This design was run with modified .lib files in place of the original ASAP7 PDK's. Gate delays, capacitances and power were changed (see the excerpt below), so these are not the results of the original ASAP7. The PDK's .lef, .gds and wire RC files are unchanged.

**config.mk**
```make
export PLATFORM = asap7
export DESIGN_NAME = pid_controller_mc
export DESIGN_NICKNAME = d
export VERILOG_FILES = /design/src/rtl/pid_pkg.sv /design/src/rtl/pid_datapath.sv /design/src/rtl/pid_controller_mc.sv
export SDC_FILE = /design/constraint.sdc
export NUM_CORES = 2
export LEC_CHECK = 0
export BUFFER_PORTS_ARGS = -buffer_cell BUFx2_ASAP7_75t_R
export CORE_MARGIN = 1
export CORE_UTILIZATION = 35
export CORNER = TC
export DETAILED_ROUTE_END_ITERATION = 8
export PLACE_DENSITY = 0.64
export SETUP_SLACK_MARGIN = 50.0
export SLEW_MARGIN = 20
export SYNTH_ARGS = -nofsm -noshare
export SYNTH_HDL_FRONTEND = slang
export SYNTH_SLANG_ARGS = --single-unit
export TC_NLDM_LIB_FILES = /design/modified/asap7sc7p5t_AO_RVT_TT_nldm_211120.lib /design/modified/asap7sc7p5t_INVBUF_RVT_TT_nldm_220122.lib /design/modified/asap7sc7p5t_OA_RVT_TT_nldm_211120.lib /design/modified/asap7sc7p5t_SIMPLE_RVT_TT_nldm_211120.lib /design/modified/asap7sc7p5t_SEQ_RVT_TT_nldm_220123.lib
```
**constraint.sdc**
```tcl
# times in ps, capacitances in fF
create_clock -name clk -period 3960 [get_ports clk]
set_input_delay 792 -clock clk [delete_from_list [all_inputs] [get_ports clk]]
set_output_delay 792 -clock clk [all_outputs]
set_load 1 [all_outputs]
```
**src/rtl/pid_pkg.sv**
```systemverilog
// Shared types and fixed-point helpers for the multi-channel PID controller.
// Helpers work on 64-bit signed values so callers can pass any narrower width.
package pid_pkg;

    typedef enum logic [1:0] {IDLE, ERR, MUL, SUM} pid_state_t;

    function automatic int gain_w(input int int_bits, input int frac_bits);
        return int_bits + frac_bits;
    endfunction

    function automatic longint smax(input int w);
        return (longint'(1) <<< (w - 1)) - 1;
    endfunction

    function automatic longint smin(input int w);
        return -(longint'(1) <<< (w - 1));
    endfunction

    function automatic longint clamp(input longint v, input longint lim);
        if (v > lim)
            return lim;
        else if (v < -lim)
            return -lim;
        return v;
    endfunction

    function automatic longint saturate(input longint v, input int w);
        if (v > smax(w))
            return smax(w);
        else if (v < smin(w))
            return smin(w);
        return v;
    endfunction

endpackage

```
**src/rtl/pid_datapath.sv**
```systemverilog
// ERR/MUL/SUM arithmetic for the channel slot currently selected by the top FSM.
// Pipeline registers hold data only; the FSM decides when each stage is captured.
module pid_datapath
    import pid_pkg::*;
#(
    parameter int     PV_WIDTH       = 9,
    parameter int     PID_FRAC_WIDTH = 8,
    parameter int     GAIN_W         = 13,
    parameter int     CONTROL_WIDTH  = 17,
    parameter int     INT_WIDTH      = 16,
    parameter longint INT_LIMIT      = 32767
) (
    input  logic                     clk,
    input  logic                     vld_p0,
    input  logic                     vld_p1,
    input  logic [PV_WIDTH-1:0]      sp,
    input  logic [PV_WIDTH-1:0]      fb,
    input  logic [GAIN_W-1:0]        kp,
    input  logic [GAIN_W-1:0]        ki,
    input  logic [GAIN_W-1:0]        kd,
    input  logic [PV_WIDTH:0]        prev_err,
    input  logic [INT_WIDTH-1:0]     integ,
    input  logic                     hold_hi,
    input  logic                     hold_lo,
    output logic [PV_WIDTH:0]        err_p0,
    output logic [INT_WIDTH-1:0]     integ_p0,
    output logic [CONTROL_WIDTH-1:0] ctrl,
    output logic                     clip_hi,
    output logic                     clip_lo
);

    localparam int P_W = GAIN_W + 1 + ((INT_WIDTH > PV_WIDTH + 2) ? INT_WIDTH : PV_WIDTH + 2);
    localparam int S_W = P_W + 2;

    logic signed [PV_WIDTH:0]    e, e_p0;
    logic signed [PV_WIDTH+1:0]  d, d_p0;
    logic signed [INT_WIDTH-1:0] i_prev, i_new, i_p0;
    logic                        e_pos, e_neg;
    longint                      i_cand;

    // ERR: error, derivative and anti-windup integrator candidate
    assign e      = $signed({1'b0, sp}) - $signed({1'b0, fb});
    assign d      = $signed({e[PV_WIDTH], e}) - $signed({prev_err[PV_WIDTH], prev_err});
    assign i_prev = $signed(integ);
    assign e_neg  = e[PV_WIDTH];
    assign e_pos  = !e[PV_WIDTH] && (e != '0);

    always_comb begin
        i_cand = clamp(64'(i_prev) + 64'(e), INT_LIMIT);
        i_new  = INT_WIDTH'(i_cand);
        if ((hold_hi && e_pos) || (hold_lo && e_neg))
            i_new = i_prev;
    end

    always_ff @(posedge clk) begin
        if (vld_p0) begin
            e_p0 <= e;
            d_p0 <= d;
            i_p0 <= i_new;
        end
    end

    assign err_p0   = e_p0;
    assign integ_p0 = i_p0;

    // MUL: gains are zero-extended so every product is a signed full-precision term
    logic signed [P_W-1:0] pp_p1, pi_p1, pd_p1;

    always_ff @(posedge clk) begin
        if (vld_p1) begin
            pp_p1 <= P_W'($signed({1'b0, kp})) * P_W'(e_p0);
            pi_p1 <= P_W'($signed({1'b0, ki})) * P_W'(i_p0);
            pd_p1 <= P_W'($signed({1'b0, kd})) * P_W'(d_p0);
        end
    end

    // SUM: floor-shift back to integer units, then saturate to the output range
    logic signed [S_W-1:0] s, s_sh;

    assign s       = S_W'(pp_p1) + S_W'(pi_p1) + S_W'(pd_p1);
    assign s_sh    = s >>> PID_FRAC_WIDTH;
    assign ctrl    = CONTROL_WIDTH'(saturate(64'(s_sh), CONTROL_WIDTH));
    assign clip_hi = 64'(s_sh) > smax(CONTROL_WIDTH);
    assign clip_lo = 64'(s_sh) < smin(CONTROL_WIDTH);

endmodule

```
**src/rtl/pid_controller_mc.sv**
```systemverilog
// Time-multiplexed PID controller: one shared datapath visits each channel in turn
// (ERR, MUL, SUM per channel) after a start request, then pulses done.
module pid_controller_mc
    import pid_pkg::*;
#(
    parameter int     N_CH           = 2,
    parameter int     PV_WIDTH       = 9,
    parameter int     PID_FRAC_WIDTH = 8,
    parameter int     GAIN_INT_WIDTH = 5,
    parameter int     CONTROL_WIDTH  = 17,
    parameter int     INT_WIDTH      = 16,
    parameter longint INT_LIMIT      = (longint'(1) <<< (INT_WIDTH - 1)) - 1
) (
    input  logic                                               clk,
    input  logic                                               reset,
    input  logic                                               clk_en,
    input  logic                                               en,
    input  logic                                               start,
    input  logic [N_CH*(GAIN_INT_WIDTH+PID_FRAC_WIDTH)-1:0]    k_p,
    input  logic [N_CH*(GAIN_INT_WIDTH+PID_FRAC_WIDTH)-1:0]    k_i,
    input  logic [N_CH*(GAIN_INT_WIDTH+PID_FRAC_WIDTH)-1:0]    k_d,
    input  logic [N_CH*PV_WIDTH-1:0]                           setpoint,
    input  logic [N_CH*PV_WIDTH-1:0]                           feedback,
    output logic                                               busy,
    output logic                                               done,
    output logic [N_CH*CONTROL_WIDTH-1:0]                      control_signal_out,
    output logic [N_CH-1:0]                                    sat
);

    localparam int GAIN_W = gain_w(GAIN_INT_WIDTH, PID_FRAC_WIDTH);
    localparam int CH_W   = (N_CH > 1) ? $clog2(N_CH) : 1;

    pid_state_t              state_q, state_d;
    logic [CH_W-1:0]         ch_q;
    logic                    done_q, last, accept, clear;

    logic [PV_WIDTH-1:0]      sp_q [N_CH];
    logic [PV_WIDTH-1:0]      fb_q [N_CH];
    logic [GAIN_W-1:0]        kp_q [N_CH];
    logic [GAIN_W-1:0]        ki_q [N_CH];
    logic [GAIN_W-1:0]        kd_q [N_CH];
    logic [INT_WIDTH-1:0]     integ_q [N_CH];
    logic [PV_WIDTH:0]        perr_q [N_CH];
    logic [CONTROL_WIDTH-1:0] ctrl_q [N_CH];
    logic [N_CH-1:0]          sat_q, sat_hi_q, sat_lo_q;

    logic [PV_WIDTH:0]        err_p0;
    logic [INT_WIDTH-1:0]     integ_p0;
    logic [CONTROL_WIDTH-1:0] ctrl;
    logic                     clip_hi, clip_lo;

    assign last   = (ch_q == CH_W'(N_CH - 1));
    assign accept = (state_q == IDLE) && start && en;
    assign clear  = reset || (clk_en && !en);

    always_comb begin
        state_d = state_q;
        case (state_q)
            IDLE:    if (start) state_d = ERR;
            ERR:     state_d = MUL;
            MUL:     state_d = SUM;
            SUM:     state_d = last ? IDLE : ERR;
            default: state_d = IDLE;
        endcase
    end

    always_ff @(posedge clk) begin
        if (clear) begin
            state_q <= IDLE;
            ch_q    <= '0;
            done_q  <= 1'b0;
        end else if (clk_en) begin
            state_q <= state_d;
            done_q  <= (state_q == SUM) && last;
            if (state_q == IDLE)
                ch_q <= '0;
            else if (state_q == SUM && !last)
                ch_q <= ch_q + CH_W'(1);
        end
    end

    // Sample capture: inputs are frozen for the whole sequence
    always_ff @(posedge clk) begin
        if (clk_en && accept) begin
            for (int c = 0; c < N_CH; c++) begin
                sp_q[c] <= setpoint[c*PV_WIDTH +: PV_WIDTH];
                fb_q[c] <= feedback[c*PV_WIDTH +: PV_WIDTH];
                kp_q[c] <= k_p[c*GAIN_W +: GAIN_W];
                ki_q[c] <= k_i[c*GAIN_W +: GAIN_W];
                kd_q[c] <= k_d[c*GAIN_W +: GAIN_W];
            end
        end
    end

    // Per-channel writeback at the end of each channel's SUM cycle
    always_ff @(posedge clk) begin
        if (clear) begin
            for (int c = 0; c < N_CH; c++) begin
                integ_q[c] <= '0;
                perr_q[c]  <= '0;
                ctrl_q[c]  <= '0;
            end
            sat_q    <= '0;
            sat_hi_q <= '0;
            sat_lo_q <= '0;
        end else if (clk_en && state_q == SUM) begin
            integ_q[ch_q]  <= integ_p0;
            perr_q[ch_q]   <= err_p0;
            ctrl_q[ch_q]   <= ctrl;
            sat_hi_q[ch_q] <= clip_hi;
            sat_lo_q[ch_q] <= clip_lo;
            sat_q[ch_q]    <= clip_hi | clip_lo;
        end
    end

    pid_datapath #(
        .PV_WIDTH       (PV_WIDTH),
        .PID_FRAC_WIDTH (PID_FRAC_WIDTH),
        .GAIN_W         (GAIN_W),
        .CONTROL_WIDTH  (CONTROL_WIDTH),
        .INT_WIDTH      (INT_WIDTH),
        .INT_LIMIT      (INT_LIMIT)
    ) u_datapath (
        .clk      (clk),
        .vld_p0   (clk_en && state_q == ERR),
        .vld_p1   (clk_en && state_q == MUL),
        .sp       (sp_q[ch_q]),
        .fb       (fb_q[ch_q]),
        .kp       (kp_q[ch_q]),
        .ki       (ki_q[ch_q]),
        .kd       (kd_q[ch_q]),
        .prev_err (perr_q[ch_q]),
        .integ    (integ_q[ch_q]),
        .hold_hi  (sat_hi_q[ch_q]),
        .hold_lo  (sat_lo_q[ch_q]),
        .err_p0   (err_p0),
        .integ_p0 (integ_p0),
        .ctrl     (ctrl),
        .clip_hi  (clip_hi),
        .clip_lo  (clip_lo)
    );

    for (genvar c = 0; c < N_CH; c++) begin : g_out
        assign control_signal_out[c*CONTROL_WIDTH +: CONTROL_WIDTH] = ctrl_q[c];
    end

    assign sat  = sat_q;
    assign busy = (state_q != IDLE);
    assign done = done_q;

endmodule
```
**asap7_excerpts/config.mk**
```make
# Some lines of asap7/config.mk
# A value set with ?= is a default, which the design's own settings replace.
export DONT_USE_CELLS          = *x1p*_ASAP7* *xp*_ASAP7*
export DONT_USE_CELLS          += SDF* ICG*
export IO_PLACER_H             ?= M4
export IO_PLACER_V             ?= M5
export MIN_ROUTING_LAYER       ?= M2
export MIN_CLK_ROUTING_LAYER   ?= M4
export MAX_ROUTING_LAYER       ?= M7
```
**asap7_excerpts/tech.lef**
```lef
# Some lines of asap7/lef/asap7_tech_1x_201209.lef
LAYER M1
  TYPE ROUTING ;
  DIRECTION VERTICAL ;
  PITCH 0.036 ;
  WIDTH 0.018 ;
END M1
LAYER M2
  TYPE ROUTING ;
  DIRECTION HORIZONTAL ;
  WIDTH 0.018 ;
  PITCH 0.045 0.036 ;
END M2
LAYER M3
  TYPE ROUTING ;
  DIRECTION VERTICAL ;
  PITCH 0.036 ;
  WIDTH 0.018 ;
END M3
LAYER M4
  TYPE ROUTING ;
  DIRECTION HORIZONTAL ;
  PITCH 0.048 ;
  WIDTH 0.024 ;
END M4
LAYER M5
  TYPE ROUTING ;
  DIRECTION VERTICAL ;
  PITCH 0.048 ;
  WIDTH 0.024 ;
END M5
LAYER M6
  TYPE ROUTING ;
  DIRECTION HORIZONTAL ;
  PITCH 0.064 ;
  WIDTH 0.032 ;
END M6
LAYER M7
  TYPE ROUTING ;
  DIRECTION VERTICAL ;
  PITCH 0.064 ;
  WIDTH 0.032 ;
  TYPE ROUTING ;
  DIRECTION VERTICAL ;
END M7
# Some lines of asap7/lef/asap7sc7p5t_28_R_1x_220121a.lef
SITE asap7sc7p5t
  CLASS CORE ;
  SIZE 0.054 BY 0.270 ;
END asap7sc7p5t
```
**asap7_excerpts/setRC.tcl**
```tcl
# Some lines of asap7/setRC.tcl
# kohm/um and fF/um, for estimates until the routed wires are extracted.
set_layer_rc -layer M2 -resistance 4.62311E-02 -capacitance 1.84542E-01
set_layer_rc -layer M3 -resistance 3.63251E-02 -capacitance 1.53955E-01
set_layer_rc -layer M4 -resistance 2.03083E-02 -capacitance 1.89434E-01
set_layer_rc -layer M5 -resistance 1.93005E-02 -capacitance 1.71593E-01
set_layer_rc -layer M6 -resistance 1.18619E-02 -capacitance 1.76146E-01
set_layer_rc -layer M7 -resistance 1.25311E-02 -capacitance 1.47030E-01
set_wire_rc -signal -resistance 3.23151E-02 -capacitance 1.73323E-01
set_wire_rc -clock -resistance 5.13971E-02 -capacitance 1.44549E-01
```
**asap7_excerpts/modified/cells.lib**
```liberty
/* Modified .lib (not the original ASAP7 values) */
/* Excerpt of the modified library that the flow read. It holds, for a selection of cell families,
   the type with the most total area after synthesis. It also covers part of the worst setup path
   after synthesis. Delay tables are given for some arcs of that path, cut to the rows and columns
   near its slews and loads. Of an arc's conditions, only those that set its delay on the path are
   kept. The other tables are samples, cut to their first index points. All files have the units and
   conditions of the first. Other cells, attributes and tables are omitted. */
/* /design/modified/asap7sc7p5t_AO_RVT_TT_nldm_211120.lib (modified) */
library (asap7sc7p5t_AO_RVT_TT_nldm_211120) {
  delay_model : table_lookup;
  capacitive_load_unit (1,ff);
  leakage_power_unit : "1pW";
  time_unit : "1ps";
  voltage_unit : "1V";
  nom_voltage : 0.7;
  lu_table_template (delay_template_7x7_x1) {
    variable_1 : input_net_transition;
    variable_2 : total_output_net_capacitance;
  }
  cell (AO21x1_ASAP7_75t_R) {
    area : 0.08748;
    leakage_power () {
      value : 219.613;
    }
    pin (Y) {
      direction : output;
      function : "(A1 * A2) + (B)";
      max_capacitance : 46.08;
      timing () {
        related_pin : "A1";
        timing_sense : positive_unate;
        timing_type : combinational;
        cell_fall (delay_template_7x7_x1) {
          index_1 ("10, 20");
          index_2 ("0.72, 1.44");
          values ( \
            "21.3802, 24.4523", \
            "24.6716, 27.7318" \
          );
        }
      }
    }
    pin (A1) {
      direction : input;
      capacitance : 0.528224;
      rise_capacitance : 0.528224;
      fall_capacitance : 0.520105;
    }
    pin (A2) {
      direction : input;
      capacitance : 0.541519;
      rise_capacitance : 0.541519;
      fall_capacitance : 0.541129;
    }
    pin (B) {
      direction : input;
      capacitance : 0.5422;
      rise_capacitance : 0.536284;
      fall_capacitance : 0.5422;
    }
  }
}
/* /design/modified/asap7sc7p5t_INVBUF_RVT_TT_nldm_220122.lib (modified) */
library (asap7sc7p5t_INVBUF_RVT_TT_nldm_211120) {
  lu_table_template (delay_template_7x7_x1) {
    variable_1 : input_net_transition;
    variable_2 : total_output_net_capacitance;
  }
  cell (BUFx2_ASAP7_75t_R) {
    area : 0.0729;
    leakage_power () {
      value : 114.598;
    }
    pin (Y) {
      direction : output;
      function : "A";
      max_capacitance : 92.16;
      timing () {
        related_pin : "A";
        timing_sense : positive_unate;
        timing_type : combinational;
        cell_fall (delay_template_7x7_x1) {
          index_1 ("5, 10, 20, 40, 80, 160");
          index_2 ("2.88, 5.76, 11.52, 23.04");
          values ( \
            "32.4917, 40.4386, 55.0526, 83.4935", \
            "35.0693, 43.017, 57.6319, 86.1248", \
            "40.4968, 48.3434, 63.1123, 91.5912", \
            "50.4666, 58.4456, 73.1193, 101.472", \
            "64.2425, 72.6322, 87.4643, 116.062", \
            "83.3592, 92.3567, 107.564, 136.129" \
          );
        }
      }
    }
    pin (A) {
      direction : input;
      capacitance : 0.544965;
      rise_capacitance : 0.544965;
      fall_capacitance : 0.544915;
    }
  }
  cell (INVx1_ASAP7_75t_R) {
    area : 0.04374;
    leakage_power () {
      value : 43.9966;
    }
    pin (Y) {
      direction : output;
      function : "!A";
      max_capacitance : 46.08;
    }
    pin (A) {
      direction : input;
      capacitance : 0.570334;
      rise_capacitance : 0.570334;
      fall_capacitance : 0.570075;
    }
  }
  cell (INVx3_ASAP7_75t_R) {
    area : 0.0729;
    pin (Y) {
      direction : output;
      function : "!A";
      max_capacitance : 92.16;
      timing () {
        related_pin : "A";
        timing_sense : negative_unate;
        timing_type : combinational;
        cell_fall (delay_template_7x7_x1) {
          index_1 ("40, 80, 160");
          index_2 ("1.44, 2.88, 5.76");
          values ( \
            "14.6081, 19.4596, 26.7867", \
            "18.8639, 25.6272, 35.8194", \
            "24.1913, 33.4034, 47.48" \
          );
        }
      }
    }
    pin (A) {
      direction : input;
      capacitance : 1.62551;
      rise_capacitance : 1.62448;
      fall_capacitance : 1.62551;
    }
  }
}
/* /design/modified/asap7sc7p5t_OA_RVT_TT_nldm_211120.lib (modified) */
library (asap7sc7p5t_OA_RVT_TT_nldm_211120) {
  lu_table_template (delay_template_7x7_x1) {
    variable_1 : input_net_transition;
    variable_2 : total_output_net_capacitance;
  }
  cell (OA211x2_ASAP7_75t_R) {
    area : 0.11664;
    pin (Y) {
      direction : output;
      function : "(A1 * B * C) + (A2 * B * C)";
      max_capacitance : 92.16;
      timing () {
        related_pin : "C";
        timing_sense : positive_unate;
        timing_type : combinational;
        when : "(A1 * A2 * B)";
        cell_fall (delay_template_7x7_x1) {
          index_1 ("10, 20, 40");
          index_2 ("1.44, 2.88");
          values ( \
            "48.3099, 53.408", \
            "52.63, 57.7226", \
            "62.2175, 67.3026" \
          );
        }
      }
    }
    pin (A1) {
      direction : input;
      capacitance : 0.414878;
      rise_capacitance : 0.410655;
      fall_capacitance : 0.414878;
    }
    pin (A2) {
      direction : input;
      capacitance : 0.439372;
      rise_capacitance : 0.439153;
      fall_capacitance : 0.439372;
    }
    pin (B) {
      direction : input;
      capacitance : 0.33474;
      rise_capacitance : 0.33474;
      fall_capacitance : 0.329417;
    }
    pin (C) {
      direction : input;
      capacitance : 0.343786;
      rise_capacitance : 0.343786;
      fall_capacitance : 0.336478;
    }
  }
  cell (OA21x2_ASAP7_75t_R) {
    area : 0.10206;
    leakage_power () {
      value : 254.285;
    }
    pin (Y) {
      direction : output;
      function : "(A1 * B) + (A2 * B)";
      max_capacitance : 92.16;
    }
    pin (A1) {
      direction : input;
      capacitance : 0.471481;
      rise_capacitance : 0.465073;
      fall_capacitance : 0.471481;
    }
    pin (A2) {
      direction : input;
      capacitance : 0.497157;
      rise_capacitance : 0.496335;
      fall_capacitance : 0.497157;
    }
    pin (B) {
      direction : input;
      capacitance : 0.486756;
      rise_capacitance : 0.486756;
      fall_capacitance : 0.480344;
    }
  }
}
/* /design/modified/asap7sc7p5t_SIMPLE_RVT_TT_nldm_211120.lib (modified) */
library (asap7sc7p5t_SIMPLE_RVT_TT_nldm_211120) {
  lu_table_template (delay_template_7x7_x1) {
    variable_1 : input_net_transition;
    variable_2 : total_output_net_capacitance;
  }
  power_lut_template (power_template_7x7_x1) {
    variable_1 : input_transition_time;
    variable_2 : total_output_net_capacitance;
  }
  cell (AND2x2_ASAP7_75t_R) {
    area : 0.08748;
    leakage_power () {
      value : 197.718;
    }
    pin (Y) {
      direction : output;
      function : "(A * B)";
      max_capacitance : 92.16;
    }
    pin (A) {
      direction : input;
      capacitance : 0.43016;
      rise_capacitance : 0.43016;
      fall_capacitance : 0.418392;
    }
    pin (B) {
      direction : input;
      capacitance : 0.468427;
      rise_capacitance : 0.468162;
      fall_capacitance : 0.468427;
    }
  }
  cell (AND3x1_ASAP7_75t_R) {
    area : 0.08748;
    pin (Y) {
      direction : output;
      function : "(A * B * C)";
      max_capacitance : 46.08;
      timing () {
        related_pin : "B";
        timing_sense : positive_unate;
        timing_type : combinational;
        cell_fall (delay_template_7x7_x1) {
          index_1 ("5, 10, 20");
          index_2 ("2.88, 5.76, 11.52");
          values ( \
            "37.7322, 53.8633, 85.8731", \
            "40.907, 57.0454, 89.0469", \
            "46.7403, 62.9263, 94.9464" \
          );
        }
      }
    }
    pin (A) {
      direction : input;
      capacitance : 0.524882;
      rise_capacitance : 0.524301;
      fall_capacitance : 0.524882;
    }
    pin (B) {
      direction : input;
      capacitance : 0.492183;
      rise_capacitance : 0.492183;
      fall_capacitance : 0.48158;
    }
    pin (C) {
      direction : input;
      capacitance : 0.491538;
      rise_capacitance : 0.491538;
      fall_capacitance : 0.479957;
    }
  }
  cell (FAx1_ASAP7_75t_R) {
    area : 0.20412;
    leakage_power () {
      value : 231.286;
    }
    pin (CON) {
      direction : output;
      function : "(!A * !B) + (!A * !CI) + (!B * !CI)";
      max_capacitance : 46.08;
      timing () {
        related_pin : "A";
        timing_sense : negative_unate;
        timing_type : combinational;
        cell_rise (delay_template_7x7_x1) {
          index_1 ("5, 10");
          index_2 ("0.72, 1.44");
          values ( \
            "25.6467, 33.17", \
            "27.783, 35.3781" \
          );
        }
      }
      internal_power () {
        related_pin : "CI";
        when : "(!A * B)";
        rise_power (power_template_7x7_x1) {
          index_1 ("5, 10");
          index_2 ("0.72, 1.44");
          values ( \
            "0.212766, 0.213592", \
            "0.211261, 0.211988" \
          );
        }
      }
    }
    pin (SN) {
      direction : output;
      function : "(A * B * !CI) + (A * !B * CI) + (!A * B * CI) + (!A * !B * !CI)";
      max_capacitance : 46.08;
    }
    pin (A) {
      direction : input;
      capacitance : 1.55292;
      rise_capacitance : 1.5498;
      fall_capacitance : 1.55292;
    }
    pin (B) {
      direction : input;
      capacitance : 1.6972;
      rise_capacitance : 1.69648;
      fall_capacitance : 1.6972;
    }
    pin (CI) {
      direction : input;
      capacitance : 1.27029;
      rise_capacitance : 1.26845;
      fall_capacitance : 1.27029;
    }
  }
  cell (NAND2x1_ASAP7_75t_R) {
    area : 0.08748;
    leakage_power () {
      value : 140.503;
    }
    pin (Y) {
      direction : output;
      function : "(!A) + (!B)";
      max_capacitance : 46.08;
      timing () {
        related_pin : "B";
        timing_sense : negative_unate;
        timing_type : combinational;
        cell_rise (delay_template_7x7_x1) {
          index_1 ("10, 20");
          index_2 ("0.72, 1.44");
          values ( \
            "10.162, 13.1686", \
            "13.3084, 16.7799" \
          );
        }
      }
    }
    pin (A) {
      direction : input;
      capacitance : 0.901067;
      rise_capacitance : 0.901067;
      fall_capacitance : 0.868114;
    }
    pin (B) {
      direction : input;
      capacitance : 0.901201;
      rise_capacitance : 0.899847;
      fall_capacitance : 0.901201;
    }
  }
  cell (NOR2x1_ASAP7_75t_R) {
    area : 0.08748;
    leakage_power () {
      value : 78.7803;
    }
    pin (Y) {
      direction : output;
      function : "(!A * !B)";
      max_capacitance : 46.08;
      timing () {
        related_pin : "A";
        timing_sense : negative_unate;
        timing_type : combinational;
        cell_rise (delay_template_7x7_x1) {
          index_1 ("5, 10");
          index_2 ("0.72, 1.44");
          values ( \
            "16.9979, 22.1364", \
            "19.7518, 24.9308" \
          );
        }
      }
      internal_power () {
        related_pin : "B";
        rise_power (power_template_7x7_x1) {
          index_1 ("5, 10");
          index_2 ("0.72, 1.44, 2.88");
          values ( \
            "0.241766, 0.246504, 0.249909", \
            "0.234101, 0.241392, 0.243414" \
          );
        }
      }
    }
    pin (A) {
      direction : input;
      capacitance : 0.821115;
      rise_capacitance : 0.790269;
      fall_capacitance : 0.821115;
    }
    pin (B) {
      direction : input;
      capacitance : 0.834088;
      rise_capacitance : 0.834088;
      fall_capacitance : 0.832062;
    }
  }
  cell (OR2x2_ASAP7_75t_R) {
    area : 0.08748;
    leakage_power () {
      value : 195.242;
    }
    pin (Y) {
      direction : output;
      function : "(A) + (B)";
      max_capacitance : 92.16;
    }
    pin (A) {
      direction : input;
      capacitance : 0.440844;
      rise_capacitance : 0.431048;
      fall_capacitance : 0.440844;
    }
    pin (B) {
      direction : input;
      capacitance : 0.453065;
      rise_capacitance : 0.453065;
      fall_capacitance : 0.452016;
    }
  }
  cell (OR5x1_ASAP7_75t_R) {
    area : 0.11664;
    pin (Y) {
      direction : output;
      function : "(A) + (B) + (C) + (D) + (E)";
      max_capacitance : 46.08;
      timing () {
        related_pin : "D";
        timing_sense : positive_unate;
        timing_type : combinational;
        cell_fall (delay_template_7x7_x1) {
          index_1 ("10, 20");
          index_2 ("0.72, 1.44");
          values ( \
            "74.238, 81.5988", \
            "77.5118, 84.8436" \
          );
        }
      }
    }
    pin (A) {
      direction : input;
      capacitance : 0.449495;
      rise_capacitance : 0.449495;
      fall_capacitance : 0.448308;
    }
    pin (B) {
      direction : input;
      capacitance : 0.40861;
      rise_capacitance : 0.398596;
      fall_capacitance : 0.40861;
    }
    pin (C) {
      direction : input;
      capacitance : 0.407165;
      rise_capacitance : 0.396864;
      fall_capacitance : 0.407165;
    }
    pin (D) {
      direction : input;
      capacitance : 0.407713;
      rise_capacitance : 0.397626;
      fall_capacitance : 0.407713;
    }
    pin (E) {
      direction : input;
      capacitance : 0.440171;
      rise_capacitance : 0.429353;
      fall_capacitance : 0.440171;
    }
  }
  cell (XNOR2x2_ASAP7_75t_R) {
    area : 0.16038;
    leakage_power () {
      value : 347.709;
    }
    pin (Y) {
      direction : output;
      function : "(A * B) + (!A * !B)";
      max_capacitance : 92.16;
      timing () {
        related_pin : "B";
        timing_sense : positive_unate;
        timing_type : combinational;
        when : "A";
        cell_rise (delay_template_7x7_x1) {
          index_1 ("10, 20, 40, 80");
          index_2 ("1.44, 2.88, 5.76");
          values ( \
            "42.229, 48.9037, 60.3524", \
            "48.084, 54.7222, 66.1599", \
            "58.4433, 65.1733, 76.5983", \
            "72.8247, 79.6882, 91.3217" \
          );
        }
      }
    }
    pin (A) {
      direction : input;
      capacitance : 0.836483;
      rise_capacitance : 0.832818;
      fall_capacitance : 0.836483;
    }
    pin (B) {
      direction : input;
      capacitance : 0.808699;
      rise_capacitance : 0.808699;
      fall_capacitance : 0.718762;
    }
  }
}
/* /design/modified/asap7sc7p5t_SEQ_RVT_TT_nldm_220123.lib (modified) */
library (asap7sc7p5t_SEQ_RVT_TT_nldm_220123) {
  lu_table_template (delay_template_7x7) {
    variable_1 : input_net_transition;
    variable_2 : total_output_net_capacitance;
  }
  power_lut_template (passive_power_template_7x1) {
    variable_1 : input_transition_time;
  }
  cell (DFFHQNx1_ASAP7_75t_R) {
    area : 0.2916;
    leakage_power () {
      value : 330.821;
    }
    pin (QN) {
      direction : output;
      function : "IQN";
      max_capacitance : 46.08;
      timing () {
        related_pin : "CLK";
        timing_sense : non_unate;
        timing_type : rising_edge;
        cell_rise (delay_template_7x7) {
          index_1 ("5, 10");
          index_2 ("2.88, 5.76, 11.52");
          values ( \
            "105.66, 129.214, 171.048", \
            "108.727, 132.278, 174.112" \
          );
        }
      }
    }
    pin (CLK) {
      direction : input;
      capacitance : 0.436757;
      rise_capacitance : 0.43651;
      fall_capacitance : 0.436757;
      internal_power () {
        when : "(!D * !QN)";
        fall_power (passive_power_template_7x1) {
          index_1 ("5, 10");
          values ( \
            "0.378732, 0.376467" \
          );
        }
      }
    }
    pin (D) {
      direction : input;
      capacitance : 0.514116;
      rise_capacitance : 0.514116;
      fall_capacitance : 0.51125;
    }
    ff (IQN,IQNN) {
      clocked_on : "CLK";
      next_state : "!D";
    }
  }
}
```
# results with the modified .lib
Word level (Yosys, flattened, before mapping)
Memory sizes are Yosys's and may differ from the RTL's. A register that Yosys moved wholly into a read port is not among the register bits.
Cells that the tools add are included.
{"block": "word_totals", "regBits": 126, "latch_bits": 0, "ramBits": 200, "romBits": 0, "input_bits": 119, "word_cells": 122, "mem_count": 8}
{"block": "classes", "n_addsub": 6, "n_mul": 3, "div_mod_pow": 0, "n_lt_le_gt_ge": 6, "eq_ne": 4, "n_shift": 0, "n_mux": 55, "n_bitwise": 1, "reduce_logical": 27}
{"name": "ctrl_q", "depth": 2, "width": 17, "read_ports": 2, "rd_ports_with_merged_regs": 0, "wr": 2, "line_no": "pid_controller_mc.sv:44", "text": "logic [CONTROL_WIDTH-1:0] ctrl_q [N_CH];"}
{"name": "integ_q", "depth": 2, "width": 16, "read_ports": 1, "rd_ports_with_merged_regs": 1, "wr": 2, "line_no": "pid_controller_mc.sv:42", "text": "logic [INT_WIDTH-1:0] integ_q [N_CH];"}
{"name": "kd_q", "depth": 2, "width": 13, "read_ports": 1, "rd_ports_with_merged_regs": 1, "wr": 2, "line_no": "pid_controller_mc.sv:41", "text": "logic [GAIN_W-1:0] kd_q [N_CH];"}
{"name": "ki_q", "depth": 2, "width": 13, "read_ports": 1, "rd_ports_with_merged_regs": 1, "wr": 2, "line_no": "pid_controller_mc.sv:40", "text": "logic [GAIN_W-1:0] ki_q [N_CH];"}
{"name": "kp_q", "depth": 2, "width": 13, "read_ports": 1, "rd_ports_with_merged_regs": 1, "wr": 2, "line_no": "pid_controller_mc.sv:39", "text": "logic [GAIN_W-1:0] kp_q [N_CH];"}
{"name": "perr_q", "depth": 2, "width": 10, "read_ports": 1, "rd_ports_with_merged_regs": 1, "wr": 2, "line_no": "pid_controller_mc.sv:43", "text": "logic [PV_WIDTH:0] perr_q [N_CH];"}
{"name": "2 more memories"}
{"operator": "2-to-1 mux 16 bit", "n": 5}
{"operator": "2-to-1 mux 17 bit", "n": 4}
{"operator": "2-to-1 mux 1 bit", "n": 39}
{"operator": "adder 31 x 25 -> 32 bit", "n": 1}
{"operator": "adder 24 x 30 -> 31 bit", "n": 1}
{"operator": "multiplier 14 x 16 -> 30 bit", "n": 1}
{"operator": "multiplier 14 x 11 -> 25 bit", "n": 1}
{"operator": "> comparator 24 x 17 -> 1 bit (second input constant)", "n": 1}
{"operator": "< comparator 24 x 17 -> 1 bit (second input constant)", "n": 1}
{"operator": "multiplier 14 x 10 -> 24 bit", "n": 1}
{"operator": "adder 16 x 10 -> 17 bit", "n": 1}
{"operator": "> comparator 17 x 16 -> 1 bit (second input constant)", "n": 1}
{"operator": "< comparator 17 x 16 -> 1 bit (second input constant)", "n": 1}
{"operator": "OR reduction 17 bit", "n": 1}
{"operator": "OR reduction 16 bit", "n": 1}
{"operator": "logical AND 1 bit", "n": 13}
{"operator": "subtractor 10 x 10 -> 11 bit", "n": 1}
{"operator": "2-to-1 mux 10 bit", "n": 1}
{"operator": "nonzero test 10 bit", "n": 1}
{"operator": "OR reduction 10 bit", "n": 1}
{"operator": "subtractor 9 x 9 -> 10 bit", "n": 1}
{"operator": "case mux 2 bit (4 select lines)", "n": 1}
{"operator": "bitwise mux 2 bit", "n": 3}
{"operator": "== test 2 bit (second input constant)", "n": 2}
{"operator": "other kinds (13)", "n": 18}

Longest topological paths before layout
{"block": "depth", "ltp_word": 7, "ltp_mapped": 35, "ltp_nobuf": 27}

Cells and area by module
A second synthesis with hierarchy kept.
{"block": "unflattened", "hier_cells": 4262, "hier_area_um2": 495.676}
{"mod": "pid_datapath", "instances": 1, "cells_each": 3317, "area_per_inst_um2": 368.480, "seq_area_each_um2": 33.826}
{"mod": "pid_controller_mc", "instances": 1, "cells_each": 945, "area_per_inst_um2": 127.196, "seq_area_each_um2": 61.528}

Least setup slack after synthesis
No wires, ideal clock.
{"block": "synth_timing", "path_type": "register to register", "start": "reg with a tool-made name", "end": "reg u_datapath.pp_p1[22]", "setup_time_ps": 35.4, "arrival_time_ps": 1755.6, "slack_ps": 2168.9, "stages_incl_launch_ff": 33, "path_cell_list": "DFFHQNx1 > INVx3 > BUFx6f > BUFx3 > BUFx2 > BUFx2 > BUFx2 > BUFx2 > BUFx2 > BUFx2 > AO21x1 > BUFx2 > OR2x2 > FAx1 > FAx1 > INVx1 > FAx1 > FAx1 > FAx1 > OA21x2 > OA221x2 > OR5x1 > AO32x1 > AND3x1 > OR3x1 > OA211x2 > AO32x1 > AO21x1 > AO21x1 > NAND2x1 > AND3x1 > XNOR2x2 > AO21x1"}
{"element": "end signal: assignment", "line_no": "pid_datapath.sv:71", "text": "pp_p1 <= P_W'($signed({1'b0, kp})) * P_W'(e_p0);"}
{"element": "end: declaration", "line_no": "pid_datapath.sv:67", "text": "logic signed [P_W-1:0] pp_p1, pi_p1, pd_p1;"}

Cells and area after synthesis, for the excerpt's cell types
{"cell_type": "DFFHQNx1", "n": 327, "area_um2": 95.353}
{"cell_type": "FAx1", "n": 400, "area_um2": 81.648}
{"cell_type": "NOR2x1", "n": 528, "area_um2": 46.189}
{"cell_type": "XNOR2x2", "n": 249, "area_um2": 39.935}
{"cell_type": "INVx1", "n": 783, "area_um2": 34.248}
{"cell_type": "AO21x1", "n": 301, "area_um2": 26.331}
{"cell_type": "AND2x2", "n": 196, "area_um2": 17.146}
{"cell_type": "BUFx2", "n": 222, "area_um2": 16.184}
{"cell_type": "OR2x2", "n": 169, "area_um2": 14.784}
{"cell_type": "OA21x2", "n": 139, "area_um2": 14.186}
{"cell_type": "NAND2x1", "n": 157, "area_um2": 13.734}
{"cell_type": "AND3x1", "n": 61, "area_um2": 5.336}
{"cell_type": "OA211x2", "n": 37, "area_um2": 4.316}
{"cell_type": "OR5x1", "n": 9, "area_um2": 1.050}
{"cell_type": "INVx3", "n": 1, "area_um2": 0.073}
{"cell_type": "other types (30)", "n": 675, "area_um2": 89.302}
{"cell_type": "total", "n": 4254, "area_um2": 499.817}

Slew, load and delay along the worst setup path after synthesis
No wires, ideal clock.
{"block": "synth_launch", "path_type": "register to register", "launch_clock_arrival_ps": 0.0}
{"cell_type": "DFFHQNx1", "pins": "CLK to QN", "edges": "rise to rise", "in_slew_ps": 0.0, "fanout": 7, "load_fF": 4.68, "arc_delay_ps": 117.4, "t_out_ps": 117.4}
{"cell_type": "INVx3", "pins": "A to Y", "edges": "rise to fall", "in_slew_ps": 91.9, "fanout": 2, "load_fF": 1.77, "arc_delay_ps": 21.3, "t_out_ps": 138.7}
{"cell_type": "BUFx6f", "pins": "A to Y", "edges": "fall to fall", "in_slew_ps": 26.6, "fanout": 10, "load_fF": 5.39, "arc_delay_ps": 38.0, "t_out_ps": 176.7}
{"cell_type": "BUFx3", "pins": "A to Y", "edges": "fall to fall", "in_slew_ps": 17.0, "fanout": 10, "load_fF": 6.31, "arc_delay_ps": 41.5, "t_out_ps": 218.2}
{"cell_type": "BUFx2", "pins": "A to Y", "edges": "fall to fall", "in_slew_ps": 28.3, "fanout": 10, "load_fF": 5.29, "arc_delay_ps": 51.2, "t_out_ps": 269.5}
{"cell_type": "BUFx2", "pins": "A to Y", "edges": "fall to fall", "in_slew_ps": 33.9, "fanout": 10, "load_fF": 6.14, "arc_delay_ps": 56.3, "t_out_ps": 325.8}
{"cell_type": "BUFx2", "pins": "A to Y", "edges": "fall to fall", "in_slew_ps": 38.2, "fanout": 10, "load_fF": 5.79, "arc_delay_ps": 57.6, "t_out_ps": 383.4}
{"cell_type": "BUFx2", "pins": "A to Y", "edges": "fall to fall", "in_slew_ps": 36.6, "fanout": 10, "load_fF": 6.16, "arc_delay_ps": 57.8, "t_out_ps": 441.2}
{"cell_type": "BUFx2", "pins": "A to Y", "edges": "fall to fall", "in_slew_ps": 38.4, "fanout": 10, "load_fF": 6.54, "arc_delay_ps": 59.6, "t_out_ps": 500.8}
{"cell_type": "BUFx2", "pins": "A to Y", "edges": "fall to fall", "in_slew_ps": 40.3, "fanout": 10, "load_fF": 5.72, "arc_delay_ps": 58.5, "t_out_ps": 559.3}
{"cell_type": "AO21x1", "pins": "A2 to Y", "edges": "fall to fall", "in_slew_ps": 36.4, "fanout": 2, "load_fF": 1.38, "arc_delay_ps": 30.5, "t_out_ps": 589.8}
{"cell_type": "BUFx2", "pins": "A to Y", "edges": "fall to fall", "in_slew_ps": 15.0, "fanout": 10, "load_fF": 6.09, "arc_delay_ps": 46.5, "t_out_ps": 636.3}
{"cell_type": "[... 13 more ...]"}
{"cell_type": "OR5x1", "pins": "D to Y", "edges": "fall to fall", "in_slew_ps": 18.4, "fanout": 1, "load_fF": 0.39, "arc_delay_ps": 73.6, "t_out_ps": 1368.7}
{"cell_type": "AO32x1", "pins": "A2 to Y", "edges": "fall to fall", "in_slew_ps": 24.5, "fanout": 1, "load_fF": 0.48, "arc_delay_ps": 32.2, "t_out_ps": 1400.8}
{"cell_type": "AND3x1", "pins": "B to Y", "edges": "fall to fall", "in_slew_ps": 11.7, "fanout": 5, "load_fF": 3.15, "arc_delay_ps": 43.4, "t_out_ps": 1444.3}
{"cell_type": "OR3x1", "pins": "B to Y", "edges": "fall to fall", "in_slew_ps": 41.1, "fanout": 1, "load_fF": 0.34, "arc_delay_ps": 54.6, "t_out_ps": 1498.8}
{"cell_type": "OA211x2", "pins": "C to Y", "edges": "fall to fall", "in_slew_ps": 18.1, "fanout": 2, "load_fF": 0.86, "arc_delay_ps": 49.8, "t_out_ps": 1548.6}
{"cell_type": "AO32x1", "pins": "A2 to Y", "edges": "fall to fall", "in_slew_ps": 17.0, "fanout": 2, "load_fF": 1.00, "arc_delay_ps": 32.7, "t_out_ps": 1581.4}
{"cell_type": "AO21x1", "pins": "A1 to Y", "edges": "fall to fall", "in_slew_ps": 13.9, "fanout": 2, "load_fF": 1.42, "arc_delay_ps": 25.7, "t_out_ps": 1607.0}
{"cell_type": "AO21x1", "pins": "A1 to Y", "edges": "fall to fall", "in_slew_ps": 14.7, "fanout": 1, "load_fF": 0.90, "arc_delay_ps": 23.7, "t_out_ps": 1630.7}
{"cell_type": "NAND2x1", "pins": "B to Y", "edges": "fall to rise", "in_slew_ps": 11.3, "fanout": 2, "load_fF": 1.33, "arc_delay_ps": 13.2, "t_out_ps": 1643.9}
{"cell_type": "AND3x1", "pins": "C to Y", "edges": "rise to rise", "in_slew_ps": 20.8, "fanout": 1, "load_fF": 0.81, "arc_delay_ps": 45.5, "t_out_ps": 1689.4}
{"cell_type": "XNOR2x2", "pins": "B to Y", "edges": "rise to rise", "in_slew_ps": 24.0, "fanout": 1, "load_fF": 0.54, "arc_delay_ps": 46.0, "t_out_ps": 1735.4}
{"cell_type": "AO21x1", "pins": "A2 to Y", "edges": "rise to rise", "in_slew_ps": 19.1, "fanout": 1, "load_fF": 0.51, "arc_delay_ps": 20.2, "t_out_ps": 1755.6}
{"block": "synth_capture", "arrival_time_ps": 1755.6, "required_time_ps": 3924.6, "slack_ps": 2168.9}

# results with the modified .lib
==> impl_metrics.json <==
{
  "die_h_um": 39.8,
  "clk_pin_slew_ps": 27,
  "maxCapViolations": 0,
  "netlist_area_um2": 500,
  "vias": 33675,
  "crit_required_ps": 4105,
  "num_antenna_cells": 0,
  "cp.arrival_ps": 1907,
  "synthCells": 4254,
  "r2r_end": "u_datapath.pi_p1[28]",
  "io_pins": 157,
  "grt_pass1_vias": 31065,
  "ys_ff_latch": 327,
  "crit_type": "reg -> reg",
  "clk_latency_ps": 159,
  "start_util_pct": 35.3,
  "crit_family": "adder cells",
  "grt_use_total_pct": 8.27,
  "ys_warn_count": 1,
  "ctsResizeCount": 0,
  "seq_area_frac_synth_pct": 19.1,
  "slew_violations": 0,
  "cts_tree": "done",
  "final.setup.tns_ps": 0,
  "drt-m2-wl_um": 4300,
  "overflow": 0,
  "syn2layout_area_growth_pct": 3.95,
  "synth_nets": 4773,
  "fin_crit_sh_pct": 44.5,
  "avgViaCountPerCell": 7.27,
  "postCtsSetupBuffers": 0,
  "cts-hold-fix-buffers": 0,
  "crit_fanout": 83,
  "multi_input_area_um2": 354,
  "dieArea_mm2": 0.00158,
  "synthFlopType": "DFFHQNx1",
  "synthDistinctLibCells": 45,
  "status": "completed",
  "postRouteAntennaNets": 0,
  "fillers": 6860,
  "slowest_stage": "DFFHQNx3",
  "dr.pass1.iters": 4,
  "drt_wl_total_um": 10900,
  "wire_per_inst_um": 2.35,
  "io_buffers": 156,
  "worstRegToRegCells": 22,
  "seqCellArea_um2": 95.4,
  "first_iter_violations": 755,
  "grt_max_degree": 94,
  "die_w_um": 39.8,
  "wl_m3_um": 5540,
  "skew_ps": 17.8,
  "route.detailed.drc": 0,
  "grt_first_pass_wirelength_um": 16900,
  "final_layout_size_suffix_gt1_share_pct": 30.1,
  "cp_cell_sequence": "BUFx6f -> AND2x2 -> AO21x1 -> BUFx3 -> XNOR2x2 -> XOR2x2 -> AND2x2 -> FAx1 -> INVx1 -> FAx1 -> INVx1 -> FAx1 -> INVx1 -> FAx1 -> INVx1 -> FAx1 -> XOR2x2 -> AND3x1 -> AND3x1 -> OR2x2 -> XNOR2x2 -> OA21x2",
  "fmax_mhz": 568,
  "holdPathEnd": "u_datapath.pd_p1[23]",
  "dp_hpwl_um": 8910,
  "holdPathStages": 1,
  "route.m4.wl_um": 869,
  "ff2ff_setup_slack_ps": 2198,
  "end_kind": "flop",
  "syn_avg_cell_area_um2": 0.117,
  "final_hold_viol_count": 0,
  "grt_setup_unrepaired": "false",
  "core_area_mm2": 0.00142,
  "place.gp.congestion": 0.591,
  "cts_root_buf": "BUFx8",
  "critPathMaxStageDelay_ps": 194,
  "setup_viol_count_final": 0,
  "min_path_type": "reg -> reg",
  "hold_start": "u_datapath.pd_p1[23]",
  "worstMarginPinSlew_ps": 273,
  "clk_path_buf_depth": 3,
  "row_count": 139,
  "slew_headroom_pct": 14.6,
  "cp_common_cell": "FAx1",
  "htreeDepth": 1,
  "path_buf_inv": 6,
  "fin_nets": 4787,
  "critPathLaunchType": "flop",
  "synthArstFlopShare_pct": 0,
  "period_needed_ps": 1762,
  "cts_num_sinks": 327,
  "cts_buffers": 21
}
routing by layer:
metal / GRT usage [%] / part of all wire [%] / vias up
M2: 20.2 / 40 / 19338
M5: 0.840 / 1.6 / 0
M7: 0 / 0 / -
M1: - / - / 12518
M3: 17.5 / 51 / 1702
M6: 0 / 0 / 0
M4: 1.44 / 8.0 / 117
synthesized netlist by cell type (all sizes together), types with 3 or more instances:
cell | instances | area [um^2]
AO21 | 301 | 26.3
OA22 | 6 | 0.875
AOI21 | 40 | 4.67
AND2 | 196 | 17.1
AND5 | 10 | 1.52
OR3 | 100 | 8.76
AO22 | 13 | 1.71
DFFHQN | 327 | 95.4
OA21 | 139 | 14.2
BUF | 225 | 16.5
NAND2 | 157 | 13.7
INV | 785 | 34.4
AND4 | 24 | 2.48
AO221 | 48 | 7.00
OA211 | 37 | 4.32
NAND3 | 5 | 0.802
OAI21 | 37 | 4.32
OA221 | 4 | 0.933
OR5 | 9 | 1.05
AO32 | 12 | 1.40
OR4 | 40 | 4.08
MAJ | 100 | 13.1
NOR3 | 4 | 0.642
OAI22 | 73 | 10.6
OR2 | 169 | 14.8
AO211 | 3 | 0.700
XOR2 | 116 | 18.6
AOI22 | 6 | 0.875
NOR2 | 528 | 46.2
XNOR2 | 249 | 39.9
AND3 | 61 | 5.34
AO31 | 3 | 0.700
AOI211 | 11 | 1.92
FA | 400 | 81.6
AOI221 | 11 | 2.25
how the worst max path moves through the flow:
stage               startpoint              endpoint  slack, ps  cells past startpoint
floorplan                 flop  u_datapath.pp_p1[22]       2169                     32
CTS                       flop  u_datapath.pp_p1[22]       2251                     25
finish                    flop  u_datapath.pi_p1[28]       2198                     22
detailed placement        flop  u_datapath.pi_p1[29]       2258                     22
global route              flop  u_datapath.pi_p1[28]       2143                     22
global placement          flop  u_datapath.pi_p1[29]       2273                     23
cell usage in the layout, fill, tap and decap left out, types with 73 or more instances in the layout:
cell type and count:
AO21x1 301, INVx1 783, XNOR2x2 249, AND2x2 196, BUFx2 160, OAI22x1 73, OR2x2 169, NAND2x1 157
OA21x2 139, NOR2x1 528, DFFHQNx1 325, OR3x1 99, MAJx2 100, XOR2x2 116, FAx1 400
registers in the layout (all words and copies together) (netlist names), named ones only:
| name | cells |
|---|---|
| u_datapath.pd_p1 | 25 |
| sp_q | 18 |
| integ_q | 32 |
| ch_q | 1 |
| kp_q | 26 |
| done | 1 |
| u_datapath.d_p0 | 11 |
| sat | 2 |
| ki_q | 26 |
| u_datapath.pi_p1 | 30 |
| u_datapath.integ_p0 | 16 |
| kd_q | 26 |
| state_q | 2 |
| sat_lo_q | 2 |
| sat_hi_q | 2 |
| perr_q | 20 |
| ctrl_q | 34 |
| fb_q | 18 |
| u_datapath.pp_p1 | 24 |
| u_datapath.err_p0 | 10 |
cells by family after synthesis:
| kind of cell | synth area share [%] |
|---|---|
| flip-flops | 19.1 |
| XOR/XNOR | 11.7 |
| AO/OA/AOI/OAI | 16.8 |
| buffers and inverters | 10.2 |
| AND/OR/NAND/NOR | 23.3 |
| adder cells (fa/ha/maj) | 19.0 |
final cells by class:
type | instances | share of cell area, %
multi-input cells | 2917 | 68.1
flip-flops and latches | 327 | 18.4
inverters | 785 | 6.62
repair buffers | 216 | 3.26
well taps | 348 | 1.95
clock buffers | 27 | 1.38
clock inverters | 11 | 0.379
per-stage QoR:
step / hold slack (ps) / util (%) / instances / cell area, um^2 / worst slack, ps
after floorplan: 83.2 / - / 4254 / 500 / 2169
after global placement: 87.8 / 36.0 / 4589 / 510 / 2273
after detailed placement: 88.5 / 36.0 / 4591 / 510 / 2258
after CTS: 89.0 / 36.7 / 4629 / 519 / 2251
after global routing: 89.8 / 36.7 / 4631 / 520 / 2143
final: 88.1 / 36.7 / 4631 / 520 / 2198
worst register-to-register path, stage delays in order (launching register included):
cell      delay (ps)
DFFHQNx3         194
BUFx6f            91
AND2x2           176
AO21x1            26
BUFx3             57
XNOR2x2           86
XOR2x2            66
AND2x2            68
FAx1             168
INVx1             87
FAx1              82
INVx1             35
FAx1              61
INVx1             27
FAx1              62
INVx1             25
FAx1             115
XOR2x2           108
AND3x1            48
AND3x1            43
OR2x2             36
XNOR2x2           61
OA21x2            31
Power is not shown: default switching activity piles up to over one toggle a cycle in this logic, so the estimate is an artifact.
